`config.mk`:
```
export PLATFORM = asap7
export DESIGN_NAME = ptb2_arbiter
export DESIGN_NICKNAME = d
export VERILOG_FILES = /design/src/rtl/ptb2_pkg.sv /design/src/rtl/ptb2_rr_arb.sv /design/src/rtl/ptb2_arbiter.sv
export SDC_FILE = /design/constraint.sdc
export NUM_CORES = 1
export LEC_CHECK = 0
export ABC_CLOCK_PERIOD_IN_PS = 1022
export BUFFER_PORTS_ARGS = -buffer_cell BUFx2_ASAP7_75t_R
export CAP_MARGIN = 25
export CORE_MARGIN = 1
export CORE_UTILIZATION = 55
export CORNER = WC
export CTS_CLUSTER_SIZE = 30
export DETAILED_ROUTE_END_ITERATION = 7
export GPL_TIMING_DRIVEN = 0
export PLACE_DENSITY = 0.85
export SYNTH_ARGS = -nofsm -noshare
export SYNTH_HDL_FRONTEND = slang
export SYNTH_HIERARCHICAL = 1
export SYNTH_MINIMUM_KEEP_SIZE = 0
export SYNTH_SLANG_ARGS = --single-unit
```
`constraint.sdc`:
```
# times in ps, capacitances in fF
create_clock -name i_Clk -period 1022 [get_ports i_Clk]
set_input_delay 102.2 -clock i_Clk [delete_from_list [all_inputs] [get_ports i_Clk]]
set_output_delay 102.2 -clock i_Clk [all_outputs]
set_load 1 [all_outputs]
```
`src/rtl/ptb2_pkg.sv`:
```
// Shared constants for the quadratic-solver request arbiter: FSM state codes,
// core result codes and default datapath widths.
package ptb2_pkg;

    localparam int COEF_W_DEF  = 5;
    localparam int ROOT_W_DEF  = 4;
    localparam int TIMEOUT_DEF = 64;

    localparam logic [2:0] S_IDLE      = 3'd0;
    localparam logic [2:0] S_START     = 3'd1;
    localparam logic [2:0] S_WAIT_DONE = 3'd2;
    localparam logic [2:0] S_READ1     = 3'd3;
    localparam logic [2:0] S_CAP1      = 3'd4;
    localparam logic [2:0] S_READ2     = 3'd5;
    localparam logic [2:0] S_CAP2      = 3'd6;
    localparam logic [2:0] S_RESP      = 3'd7;

    localparam logic [1:0] RES_NONE   = 2'b00;
    localparam logic [1:0] RES_DOUBLE = 2'b01;
    localparam logic [1:0] RES_TWO    = 2'b10;
    localparam logic [1:0] RES_DEGEN  = 2'b11;

endpackage

```
`src/rtl/ptb2_rr_arb.sv`:
```
// Two-way round-robin grant: on a tie the requester not granted last wins.
module ptb2_rr_arb (
    input  logic       clk,
    input  logic       rst,
    input  logic [1:0] valid,
    input  logic       accept,
    output logic [1:0] grant
);

    // High when requester 1 was granted most recently; reset value lets requester 0 win the first tie.
    logic last_reg;

    always_comb begin
        grant = valid;
        if (valid == 2'b11) begin
            grant = last_reg ? 2'b01 : 2'b10;
        end
    end

    always_ff @(posedge clk or posedge rst) begin
        if (rst) begin
            last_reg <= 1'b1;
        end else if (accept) begin
            last_reg <= grant[1];
        end
    end

endmodule

```
`src/rtl/ptb2_arbiter.sv`:
```
// Shares one quadratic-solver core between two requesters: arbitrates, runs the
// core start/done/read sequence, and returns roots or a timeout error.
module ptb2_arbiter
    import ptb2_pkg::*;
#(
    parameter int COEF_W  = COEF_W_DEF,
    parameter int ROOT_W  = ROOT_W_DEF,
    parameter int TIMEOUT = TIMEOUT_DEF
) (
    input  logic                  i_Clk,
    input  logic                  i_Rst,
    input  logic [1:0]            i_req_valid,
    output logic [1:0]            o_req_ready,
    input  logic [2*COEF_W-1:0]   i_req_a,
    input  logic [2*COEF_W-1:0]   i_req_b,
    input  logic [2*COEF_W-1:0]   i_req_c,
    output logic [1:0]            o_rsp_valid,
    input  logic [1:0]            i_rsp_ready,
    output logic [1:0]            o_rsp_result,
    output logic [ROOT_W-1:0]     o_rsp_x1,
    output logic [ROOT_W-1:0]     o_rsp_x2,
    output logic                  o_rsp_err,
    output logic [COEF_W-1:0]     o_core_A,
    output logic [COEF_W-1:0]     o_core_B,
    output logic [COEF_W-1:0]     o_core_C,
    output logic                  o_core_start,
    output logic                  o_core_read_en,
    input  logic                  i_core_done,
    input  logic [1:0]            i_core_result,
    input  logic [ROOT_W-1:0]     i_core_data_out
);

    localparam int CNT_W = (TIMEOUT > 2) ? $clog2(TIMEOUT) : 1;

    logic [2:0]        state_reg;
    logic              gnt_reg;
    logic [CNT_W-1:0]  cnt_reg;
    logic [COEF_W-1:0] core_a_reg, core_b_reg, core_c_reg;
    logic [1:0]        result_reg;
    logic [ROOT_W-1:0] x1_reg, x2_reg;
    logic              err_reg;

    logic [1:0]        grant;
    logic              accept;
    logic [COEF_W-1:0] a_slice [2];
    logic [COEF_W-1:0] b_slice [2];
    logic [COEF_W-1:0] c_slice [2];

    genvar gi;
    generate
        for (gi = 0; gi < 2; gi++) begin : g_slice
            assign a_slice[gi] = i_req_a[gi*COEF_W +: COEF_W];
            assign b_slice[gi] = i_req_b[gi*COEF_W +: COEF_W];
            assign c_slice[gi] = i_req_c[gi*COEF_W +: COEF_W];
        end
    endgenerate

    ptb2_rr_arb u_rr_arb (
        .clk    (i_Clk),
        .rst    (i_Rst),
        .valid  (i_req_valid),
        .accept (accept),
        .grant  (grant)
    );

    // Ready is masked during reset so every output reads zero while i_Rst is high.
    assign o_req_ready    = (state_reg == S_IDLE && !i_Rst) ? grant : 2'b00;
    assign accept         = |(i_req_valid & o_req_ready);
    assign o_core_start   = (state_reg == S_START);
    assign o_core_read_en = (state_reg == S_READ1) || (state_reg == S_READ2);
    assign o_rsp_valid    = (state_reg == S_RESP) ? (gnt_reg ? 2'b10 : 2'b01) : 2'b00;
    assign o_rsp_result   = result_reg;
    assign o_rsp_x1       = x1_reg;
    assign o_rsp_x2       = x2_reg;
    assign o_rsp_err      = err_reg;
    assign o_core_A       = core_a_reg;
    assign o_core_B       = core_b_reg;
    assign o_core_C       = core_c_reg;

    always_ff @(posedge i_Clk or posedge i_Rst) begin
        if (i_Rst) begin
            state_reg  <= S_IDLE;
            gnt_reg    <= 1'b0;
            cnt_reg    <= '0;
            core_a_reg <= '0;
            core_b_reg <= '0;
            core_c_reg <= '0;
            result_reg <= RES_NONE;
            x1_reg     <= '0;
            x2_reg     <= '0;
            err_reg    <= 1'b0;
        end else begin
            case (state_reg)
                S_IDLE: begin
                    if (accept) begin
                        gnt_reg    <= grant[1];
                        core_a_reg <= a_slice[grant[1]];
                        core_b_reg <= b_slice[grant[1]];
                        core_c_reg <= c_slice[grant[1]];
                        result_reg <= RES_NONE;
                        x1_reg     <= '0;
                        x2_reg     <= '0;
                        err_reg    <= 1'b0;
                        state_reg  <= S_START;
                    end
                end
                S_START: begin
                    cnt_reg   <= '0;
                    state_reg <= S_WAIT_DONE;
                end
                S_WAIT_DONE: begin
                    // A done arriving on the final counted cycle still wins over the timeout.
                    if (i_core_done) begin
                        result_reg <= i_core_result;
                        if (i_core_result == RES_TWO || i_core_result == RES_DOUBLE) begin
                            state_reg <= S_READ1;
                        end else begin
                            state_reg <= S_RESP;
                        end
                    end else if (cnt_reg == CNT_W'(TIMEOUT - 1)) begin
                        err_reg    <= 1'b1;
                        result_reg <= RES_NONE;
                        state_reg  <= S_RESP;
                    end else begin
                        cnt_reg <= cnt_reg + CNT_W'(1);
                    end
                end
                S_READ1: state_reg <= S_CAP1;
                S_CAP1: begin
                    x1_reg <= i_core_data_out;
                    if (result_reg == RES_TWO) begin
                        state_reg <= S_READ2;
                    end else begin
                        x2_reg    <= i_core_data_out;
                        state_reg <= S_RESP;
                    end
                end
                S_READ2: state_reg <= S_CAP2;
                S_CAP2: begin
                    x2_reg    <= i_core_data_out;
                    state_reg <= S_RESP;
                end
                S_RESP: begin
                    if (i_rsp_ready[gnt_reg]) begin
                        core_a_reg <= '0;
                        core_b_reg <= '0;
                        core_c_reg <= '0;
                        state_reg  <= S_IDLE;
                    end
                end
                default: state_reg <= S_IDLE;
            endcase
        end
    end

endmodule
```
==> flow_metrics.py, run 1 <==
metrics = {
    "clock_tree": {
        "post-cts-setup-buffer-count": 0,
        "cts_sinks": 37,
        "cts-root-buf": "BUFx2",
        "ctsResizeCount": 0,
        "path_clk_slew_ps": 56,
        "clockBufferDepth": 2,
        "numCtsBuffers": 5,
        "clk-insertion-delay-late_ps": 81,
        "cts.htree.levels": 2,
        "tritoncts": "built",
        "hold_buffers": 0,
    },
    "timing": {
        "relSlewSlack": 0.7533,
        "fin_ws_ps": 504.9,
        "fin_crit_ps": 517.1,
        "fin_crit_sh": 0.5060,
        "finalSetupViolCount": 0,
        "tns_ps": 0,
        "drv_slew": 0,
        "skew_ps": 9.072,
        "rsz0062_at_grt": "no",
        "hold_violations": 0,
        "worst_pin_slew_ps": 78.94,
        "max_freq_mhz": 1934,
    },
    "global_routing": {
        "grt_use_m2": 0.1933,
        "grt_pass1_wl_um": 1110,
        "gr-usage-m3": 0.1973,
        "grt_use_total": 0.09732,
        "grt_pass1_vias": 2585,
        "overflow": 0,
        "gr-usage-m4": 0.03558,
        "grt_max_degree": 20,
        "top_usage_layer": "M3",
    },
    "finish": {
        "fill_cells": 300,
        "largest_reg_flops": 6,
        "areaGrowthSynthToFinish_pct": 31.06,
        "nets": 399,
        "multi_input_area_um2": 14.27,
        "drive_gt1_frac": 0.4258,
        "n_antenna_cell": 0,
        "seq_area_um2": 14.03,
    },
    "floorplan": {
        "initial_core_util": 0.5774,
        "die_h_um": 9.579,
        "ios": 75,
        "rows": 27,
        "die_w_um": 9.579,
        "die_area_um2": 91.76,
        "coreArea_um2": 54.72,
    },
    "setup_path": {
        "crit_slowest_cell": "DFFASRHQNx1",
        "critical_path.top_delay_family": "buffers and inverters",
        "path_buf_inv": 4,
        "cp-end-kind": "primary output",
        "arrival_ps": 415,
        "path_max_fanout": 10,
        "start_kind": "flop",
        "cp_cell_sequence": "BUFx6f > OR3x1 > BUFx3 > BUFx2 > NOR2x1 > BUFx2",
        "crit_required_ps": 920,
        "max_stage_delay_ps": 102,
        "crit_path_frequent_cell": "BUFx2",
        "crit_type": "flop to primary output",
    },
    "power": {
        "ir_drop_uv": 1152,
        "p_sw_frac": 0.3770,
        "combPwrFrac": 0.528,
        "finalPower_mw": 0.1544,
        "clkPwrFrac": 0.146,
        "switchingPower_mw": 0.05822,
        "p_leak_nw": 460.6,
        "power_density_nw_per_um2": 3729,
        "intPower_mw": 0.09573,
        "p_seq_frac": 0.327,
    },
    "synthesis": {
        "async_flop_share": 1.000,
        "synth_area_per_cell_um2": 0.1328,
        "synth_ff_type": "DFFASRHQNx1",
        "seq_area_frac_synth": 0.4439,
        "ys_warn_count": 33,
        "netlist_instances": 238,
        "synth_cell_types": 32,
        "syn_area_um2": 31.60,
        "ys_ff_latch": 37,
    },
    "route": {
        "dr.pass1.iters": 4,
        "dr.first_iter.drc_count": 42,
        "drc": 0,
        "vias": 2509,
        "wl_per_cell_um": 1.650,
        "postRouteAntennaNets": 0,
        "viasPerCell": 6.105,
        "wl_um": 678,
    },
    "placement": {
        "post-place-ws_ps": 538.6,
        "globalplace.congestion": 0.5252,
        "io_buffers": 74,
        "dp_hpwl_um": 539.7,
    },
    "job": {
        "drv_cap": 0,
    },
    "run_status": {
        "status": "finished clean",
    },
    "min_path": {
        "holdCritPathClass": "input port to async pin",
    },
}
## synthesized netlist by cell type, drive strengths merged, types with 6 or more instances
library cell / n / share of area
BUF: 13 / 0.040
OA21: 9 / 0.029
AND3: 24 / 0.070
OAI21: 7 / 0.026
NOR2: 8 / 0.024
DFFASRHQN: 37 / 0.44
INV: 43 / 0.061
NAND2: 7 / 0.019
OR3: 6 / 0.017
AO22: 7 / 0.031
AO21: 38 / 0.11
AND2: 16 / 0.044
## worst reg2reg max path, stage by stage, from the launching register on
cell         delay [ps]
DFFASRHQNx1         102
BUFx6f               41
OR3x1                47
BUFx3                40
INVx1                27
OA211x2              51
AO21x2               44
BUFx6f               39
AO21x2               34
## power groups by stage
stage	Clock, mW	Combinational [mW]	Sequential (mW)
3_3_place_gp	0	0.0800	0.0512
3_5_place_dp	0	0.0816	0.0514
2_1_floorplan	0	0.0625	0.0505
4_1_cts	0.0228	0.0819	0.0505
5_1_grt	0.0237	0.0858	0.0512
6_report	0.0225	0.0815	0.0505
## cell families after synthesis
kind of cell           count (synthesis)  synth area share
flip-flops                            37            0.4439
AND/OR/NAND/NOR                       68            0.1984
AO/OA/AOI/OAI                         73            0.2432
other                                  2          0.002769
buffers and inverters                 56            0.1015
XOR/XNOR                               2           0.01015
## final timing paths
path                                     from                 to  slack (ps)  depth (start not counted)
max                              state_reg[1]     o_rsp_valid[0]         505                          6
min                                     i_Rst  u_rr_arb/last_reg           8                          2
max reg2reg                      state_reg[1]        o_core_C[3]         572                          8
min reg2reg                       o_rsp_x1[3]        o_rsp_x1[3]          81                          1
max in group asynchronous               i_Rst       state_reg[1]         870                          4
min in group i_Clk         i_core_data_out[2]        o_rsp_x1[2]          43                          3
## final cells by class
type                            instances  area share
Sequential cell                        37      0.3387
Clock buffer                            7     0.01866
Tap cell                               54     0.03803
Buffer                                 13     0.03063
Tie cell                               37     0.03908
Inverter                               43     0.04718
Timing Repair Buffer                   76      0.1408
Multi-Input combinational cell        143      0.3447
Clock inverter                          1    0.002113
## placed cells by master (no fill, tap or decap), types with 2 or more instances in the layout
cell type	instances
NOR2x1	7
AO22x2	4
BUFx10	3
BUFx3	2
NAND2x1	7
AO21x2	11
AOI21x1	3
AO32x1	3
DFFASRHQNx1	37
INVx1	40
OA21x2	9
BUFx2	86
AND3x1	23
AO21x1	27
OR3x1	6
XOR2x2	2
INVx4	2
AO22x1	3
AOI22x1	2
INVx2	2
BUFx6f	4
OAI21x1	7
OA211x2	3
OR2x2	3
TIEHIx1	37
AND2x2	16
## through the flow
step | instance area (um^2) | util | hold slack (ps) | instances
final | 41.41 | 0.7567 | 8.171 | 411
after CTS | 41.41 | 0.7567 | 5.616 | 411
after global routing | 41.41 | 0.7567 | 2.572 | 411
after global placement | 40.10 | 0.7327 | 82.64 | 401
after detailed placement | 40.55 | 0.7410 | 83.84 | 403
after floorplan | 33.13 | - | 72.15 | 273
## layer usage
layer  share of wire  wire length (um)  vias to the layer above
M7                 0                 0                        -
M6                 0                 0                        0
M5             0.075                51                        0
M4              0.11                77                       50
M3              0.49               331                      193
M2              0.32               218                     1280
M1                 -                 -                      986
No activity file was read; power rests on OpenSTA's default activity.
==> run 2, diff against run 1 <==
Settings changed: ABC_AREA from default to 1, ABC_CLOCK_PERIOD_IN_PS 1022 to 430, CORE_UTILIZATION 55 to 49, PLACE_DENSITY 0.85 to 0.78.
Clock period 1022 ps to 430 ps, I/O delays scaled along.
==> run 2 against run 1 <==
  * Routed wire length grew 18%
  * Setup slack got worse by 510 ps
  * Sequential share of layout area decreased by 6.3 points
  * Synthesized area up 16%
  * The run now ends with negative setup slack unresolved
  * Non-clock buffer count grew 36
  * Clock skew fell by 2.1 ps
  * Flip-flop and latch count unchanged
  * Power rose to 3.6 times the previous value
==> flow_metrics.py, run 2 <==
metrics = {
    "route": {
        "dr_wl_m4_um": 88,
        "dr.pass1.iters": 2,
        "viasPerCell": 5.902,
        "m3_length_um": 409,
        "dr.first_iter.drc_count": 58,
        "vias": 2945,
        "wl_per_cell_um": 1.599,
        "m2_length_um": 266,
        "wl_um": 798,
        "drc": 0,
        "postRouteAntennaNets": 0,
    },
    "timing": {
        "drv_slew": 0,
        "hold-worst-slack_ps": 5.585,
        "fin_crit_sh": 1.012,
        "finalSetupViolCount": 6,
        "relSlewSlack": 0.5810,
        "worst_pin_slew_ps": 134.1,
        "hold_violations": 0,
        "rsz0062_at_grt": "yes",
        "fin_ws_ps": -5.261,
        "fin_crit_ps": 435.3,
        "tns_ps": -19.83,
        "max_freq_mhz": 2297,
        "skew_ps": 6.999,
    },
    "clock_tree": {
        "cts.htree.levels": 2,
        "clockBufferDepth": 2,
        "path_clk_slew_ps": 56,
        "numCtsBuffers": 5,
        "clk-insertion-delay-late_ps": 80,
        "cts-root-buf": "BUFx2",
        "tritoncts": "built",
        "cts_sinks": 37,
    },
    "setup_path": {
        "arrival_ps": 488,
        "path_buf_inv": 2,
        "reg2reg_from": "state_reg[1]",
        "cp-end-kind": "flop",
        "path_max_fanout": 5,
        "max_stage_delay_ps": 108,
        "cp_cell_sequence": "BUFx3 > NAND2x2 > NOR3x2 > NAND3x2 > NAND2x2 > OAI21x1 > BUFx3 > OAI21x1 > OAI21x1",
        "crit_slowest_cell": "DFFASRHQNx1",
        "crit_path_frequent_cell": "OAI21x1",
        "ff2ff_setup_slack_ps": -5,
        "start_kind": "flop",
        "critical_path.top_delay_family": "simple AND/OR/NAND/NOR gates",
        "r2r_end": "o_core_A[2]",
        "crit_required_ps": 482,
        "worst-r2r-cell-count": 9,
        "crit_type": "flop to flop",
    },
    "synthesis": {
        "yosysTopAreaCell": "DFFASRHQNx1",
        "netlist_instances": 277,
        "synth.most_common_cell": "INVx1",
        "yosys-top-cells-count": "INVx1 (49), NAND2x1 (45), OAI21x1 (45), DFFASRHQNx1 (37), AO21x1 (25)",
        "syn_area_um2": 36.68,
        "ys_warn_count": 33,
        "yosys-top-cells-area": "DFFASRHQNx1 (38%), OAI21x1 (14%), NAND2x1 (11%), AO21x1 (6.0%), INVx1 (5.8%)",
        "synth_area_per_cell_um2": 0.1324,
        "synth_ff_type": "DFFASRHQNx1",
        "ys_ff_latch": 37,
        "async_flop_share": 1.000,
        "seq_area_frac_synth": 0.3824,
        "synth.top_cell.area_share": 0.3824,
        "synth_cell_types": 31,
    },
    "power": {
        "switchingPower_mw": 0.2385,
        "p_leak_nw": 546.2,
        "intPower_mw": 0.3157,
        "ir_drop_uv": 3798,
        "combPwrFrac": 0.649,
        "p_sw_frac": 0.4299,
        "p_seq_frac": 0.255,
        "finalPower_mw": 0.5548,
        "clkPwrFrac": 0.097,
        "power_density_nw_per_um2": 10910,
    },
    "job": {
        "drv_cap": 0,
    },
    "min_path": {
        "whs_endpoint": "o_rsp_result[0]",
        "min_from": "i_core_result[0]",
        "holdCritPathClass": "input port to flop",
        "holdPathStages": 4,
    },
    "placement": {
        "globalplace.congestion": 0.5276,
        "dp.cells": 449,
        "dp_hpwl_um": 582.3,
        "io_buffers": 74,
        "place_area_um2": 45.69,
    },
    "floorplan": {
        "die_area_um2": 113.5,
        "coreArea_um2": 71.86,
        "initial_core_util": 0.5104,
        "rows": 31,
        "die_h_um": 10.65,
        "ios": 75,
        "die_w_um": 10.65,
    },
    "finish": {
        "final_common_cell": "BUFx2",
        "fin_area_um2": 50.86,
        "instances_no_fill": 499,
        "fill_cells": 430,
        "nets": 479,
        "drive_gt1_frac": 0.3890,
        "n_antenna_cell": 0,
        "largest_reg_flops": 6,
        "areaGrowthSynthToFinish_pct": 38.63,
        "mostFrequentLayoutCells": "BUFx2 (107), INVx1 (46), NAND2x1 (45), OAI21x1 (45)",
    },
    "global_routing": {
        "overflow": 0,
        "grt_pass1_wl_um": 1249,
        "grt_use_total": 0.08616,
        "grt_max_degree": 22,
        "grt_pass1_vias": 2862,
    },
    "run_status": {
        "violations": "negative setup slack",
        "status": "finished, violations left",
    },
}
## run 2: cell types whose count changed after synthesis, moves of 4 or more
cell / previous run / this run
AND2x2: 16 / 8
AND3x1: 23 / 5
AO22x2: 4 / 0
BUFx2: 7 / 3
OAI22x1: 0 / 4
NAND2x1: 7 / 45
INVx1: 41 / 49
AO21x2: 11 / 0
OAI21x1: 7 / 45
OA21x2: 9 / 4
NOR2x1: 7 / 12
## run 2: power by group through the flow
stage	Combinational [mW]	Sequential, mW	Clock (mW)
2_1_floorplan	0.238	0.146	0
3_3_place_gp	0.293	0.148	0
3_5_place_dp	0.298	0.149	0
4_1_cts	0.332	0.141	0.0541
5_1_grt	0.377	0.143	0.0566
6_report	0.360	0.141	0.0536
## run 2: how the worst max path moves through the flow
| stage | startpoint | to | cells past startpoint |
|---|---|---|---|
| 6_report | state_reg[1] | o_core_A[2] | 9 |
| 5_1_grt | state_reg[1] | o_core_A[2] | 9 |
| 4_1_cts | state_reg[1] | o_core_C[4] | 9 |
| 3_5_place_dp | state_reg[0] | o_core_B[1] | 9 |
| 3_3_place_gp | state_reg[0] | o_core_B[3] | 9 |
| 2_1_floorplan | state_reg[0] | o_core_A[0] | 8 |
## run 2: repair_timing
| item | in CTS | in global routing |
|---|---|---|
| cloned | 0 | 2 |
| hold buffers | 8 | 0 |
| setup endpoints to repair | 31 | 22 |
| endpoints found under the hold margin | 22 | 0 |
| setup buffers | 16 | 17 |
| resized for setup | 14 | 13 |
| pin swaps | 8 | 14 |
## run 2: logic make-up (layout without fill, tap and decap cells)
logic type,Yosys count,count (layout),share of synthesized area
flip-flops,37,37,0.3824
buffers and inverters,62,187,0.09857
AO/OA/AOI/OAI,85,85,0.2611
other,2,37,0.002385
AND/OR/NAND/NOR,89,89,0.2468
XOR/XNOR,2,2,0.008744
## run 2: worst register-to-register path: stages, from the launching register on
cell	delay (ps)
DFFASRHQNx1	108
BUFx3	40
NAND2x2	29
NOR3x2	37
NAND3x2	40
NAND2x2	27
OAI21x1	41
BUFx3	49
OAI21x1	22
OAI21x1	15
## run 2: layout make-up
class / instances / area [um^2] / area share
plain buffers: 8 / 1.385 / 0.02724
clock buffers: 8 / 0.8456 / 0.01663
inverters: 54 / 2.624 / 0.05161
multi-input cells: 176 / 19.20 / 0.3776
flip-flops and latches: 37 / 14.03 / 0.2758
well taps: 62 / 1.808 / 0.03555
tie cells: 37 / 1.618 / 0.03182
repair buffers: 117 / 9.346 / 0.1838
## run 2: stage by stage
step / setup WS, ps / util
floorplan: -32.73 / -
global placement: -66.00 / 0.6320
detailed placement: -71.31 / 0.6358
CTS: -11.53 / 0.6803
global route: -19.48 / 0.7076
finish: -5.261 / 0.7076
## run 2: routing by layer
layer / part of all wire / GRT usage
M5: 0.041 / 0.03076
M6: 0 / 0
M3: 0.51 / 0.1813
M2: 0.33 / 0.1786
M7: 0 / 0
M4: 0.11 / 0.02849
==> run 3, diff against run 2 <==
Settings changed: ABC_AREA 1 to default, CORE_UTILIZATION 49 to 48, CTS_CLUSTER_DIAMETER from default to 25, PLACE_DENSITY 0.78 to 0.79.
==> run 3 against run 2 <==
  * The flow now finishes without violations
  * Count of clock-buffer cells in the layout down 2
  * Sequential share of layout area up 5.0 points
  * Highest routed layer unchanged
  * Critical endpoint is now o_rsp_x2[3]
  * Global-route usage is 0.26 points lower
==> flow_metrics.py, run 3 (synthesized netlist as in run 1, its figures left out) <==
metrics = {
    "setup_path": {
        "crit_required_ps": 510,
        "cp-end-kind": "flop",
        "critical_path.top_delay_family": "compound AO/OA/AOI/OAI gates",
        "path_max_fanout": 10,
        "reg2reg_from": "u_rr_arb/last_reg",
        "worst-r2r-cell-count": 6,
        "max_stage_delay_ps": 108,
        "r2r_end": "o_rsp_x2[3]",
        "crit_type": "flop to flop",
        "start_kind": "flop",
        "ff2ff_setup_slack_ps": 11,
        "cp_cell_sequence": "OA21x2 > AND4x1 > NOR2x2 > BUFx2 > AO32x1 > AO22x2",
        "arrival_ps": 499,
        "path_buf_inv": 1,
        "crit_slowest_cell": "DFFASRHQNx1",
    },
    "timing": {
        "hold-worst-slack_ps": 12.86,
        "finalSetupViolCount": 0,
        "tns_ps": 0,
        "skew_ps": 9.940,
        "hold_violations": 0,
        "worst_pin_slew_ps": 260.6,
        "drv_slew": 0,
        "fin_crit_ps": 419.2,
        "fin_crit_sh": 0.9748,
        "max_freq_mhz": 2386,
        "relSlewSlack": 0.1858,
    },
    "route": {
        "m3_length_um": 317,
        "dr.pass1.iters": 3,
        "dr.first_iter.drc_count": 30,
        "m2_length_um": 234,
        "drc": 0,
        "dr_wl_m4_um": 71,
        "wl_um": 665,
        "vias": 2579,
        "viasPerCell": 5.902,
        "highest_layer": "M5",
        "postRouteAntennaNets": 0,
        "wl_per_cell_um": 1.522,
    },
    "clock_tree": {
        "cts_sinks": 37,
        "tritoncts": "built",
        "cts-root-buf": "BUFx2",
        "path_clk_slew_ps": 58,
        "cts.htree.levels": 2,
        "clk-insertion-delay-late_ps": 81,
        "clockBufferDepth": 2,
        "numCtsBuffers": 5,
    },
    "placement": {
        "io_buffers": 74,
        "dp_hpwl_um": 496.9,
        "place_area_um2": 40.23,
        "globalplace.congestion": 0.5520,
    },
    "floorplan": {
        "initial_core_util": 0.5015,
        "die_h_um": 10.11,
        "ios": 75,
        "die_area_um2": 102.3,
        "die_w_um": 10.11,
        "rows": 29,
        "coreArea_um2": 63.00,
    },
    "job": {
        "drv_cap": 0,
    },
    "global_routing": {
        "overflow": 0,
        "grt_pass1_wl_um": 1080,
        "grt_use_total": 0.08359,
        "grt_pass1_vias": 2506,
        "grt_max_degree": 42,
    },
    "power": {
        "power_density_nw_per_um2": 8799,
        "switchingPower_mw": 0.1412,
        "combPwrFrac": 0.568,
        "ir_drop_uv": 2726,
        "p_sw_frac": 0.3723,
        "clkPwrFrac": 0.120,
        "p_seq_frac": 0.312,
        "p_leak_nw": 490.5,
        "intPower_mw": 0.2375,
    },
    "finish": {
        "n_antenna_cell": 0,
        "largest_reg_flops": 6,
        "final_common_cell": "BUFx2",
        "fin_area_um2": 43.10,
        "mostFrequentLayoutCells": "BUFx2 (102), INVx1 (39), DFFASRHQNx1 (37), TIEHIx1 (37), AO21x1 (27)",
        "nets": 421,
        "drive_gt1_frac": 0.4644,
        "areaGrowthSynthToFinish_pct": 36.41,
    },
    "min_path": {
        "whs_endpoint": "o_rsp_x2[2]",
        "min_from": "i_core_data_out[2]",
        "holdCritPathClass": "input port to flop",
        "holdPathStages": 3,
    },
    "run_status": {
        "status": "finished clean",
    },
}
==> run 3: worst reg2reg max path: stages (launching register included) <==
cell,delay [ps]
DFFASRHQNx1,108
OA21x2,63
AND4x1,66
NOR2x2,35
BUFx2,43
AO32x1,59
AO22x2,47
==> run 3: power groups by stage <==
stage               combinational, mW  sequential [mW]  clock, mW
floorplan                       0.148            0.120          0
global placement                0.189            0.121          0
detailed placement              0.191            0.122          0
CTS                             0.207            0.119     0.0464
global route                    0.227            0.120     0.0483
finish                          0.215            0.118     0.0454
==> run 3: worst max-delay path by stage <==
stage	from	to	cells past startpoint
finish	u_rr_arb/last_reg	o_rsp_x2[3]	6
global route	state_reg[1]	o_rsp_valid[1]	6
detailed placement	i_Rst	o_core_C[2]	8
CTS	state_reg[1]	o_core_start	6
floorplan	i_Rst	o_core_B[0]	7
global placement	i_Rst	o_core_B[2]	8
==> run 3: timing repair <==
item,in CTS,in global routing
setup buffers,9,8
hold buffers,7,0
hold endpoints to repair,9,0
gates resized for setup,4,7
endpoints found under the setup margin,19,19
==> run 3: cell type report <==
| cell class | count | area, um^2 |
|---|---|---|
| fill | 408 | 19.90 |
| multi-input combinational | 143 | 14.29 |
| sequential | 37 | 14.03 |
| timing repair buffer | 98 | 7.319 |
| inverter | 43 | 1.968 |
| tap | 58 | 1.691 |
| tie | 37 | 1.618 |
| buffer | 13 | 1.473 |
| clock buffer | 6 | 0.5686 |
| clock inverter | 2 | 0.1458 |
==> run 3: layer usage <==
metal	vias up	global-route usage
M7	-	0
M3	166	0.1649
M6	0	0
M5	0	0.03931
M1	1030	-
M4	54	0.03041
M2	1329	0.1755
==> run 3: through the flow <==
stage / std cells / utilization / total power [mW] / worst slack [ps]
3_5_place_dp: 405 / 0.6385 / 0.3131 / -77.19
5_1_grt: 437 / 0.6841 / 0.3951 / -3.890
3_3_place_gp: 405 / 0.6385 / 0.3108 / -75.59
2_1_floorplan: 273 / - / 0.2680 / 6.634
4_1_cts: 429 / 0.6711 / 0.3723 / 0.5592
6_report: 437 / 0.6841 / 0.3792 / 10.84
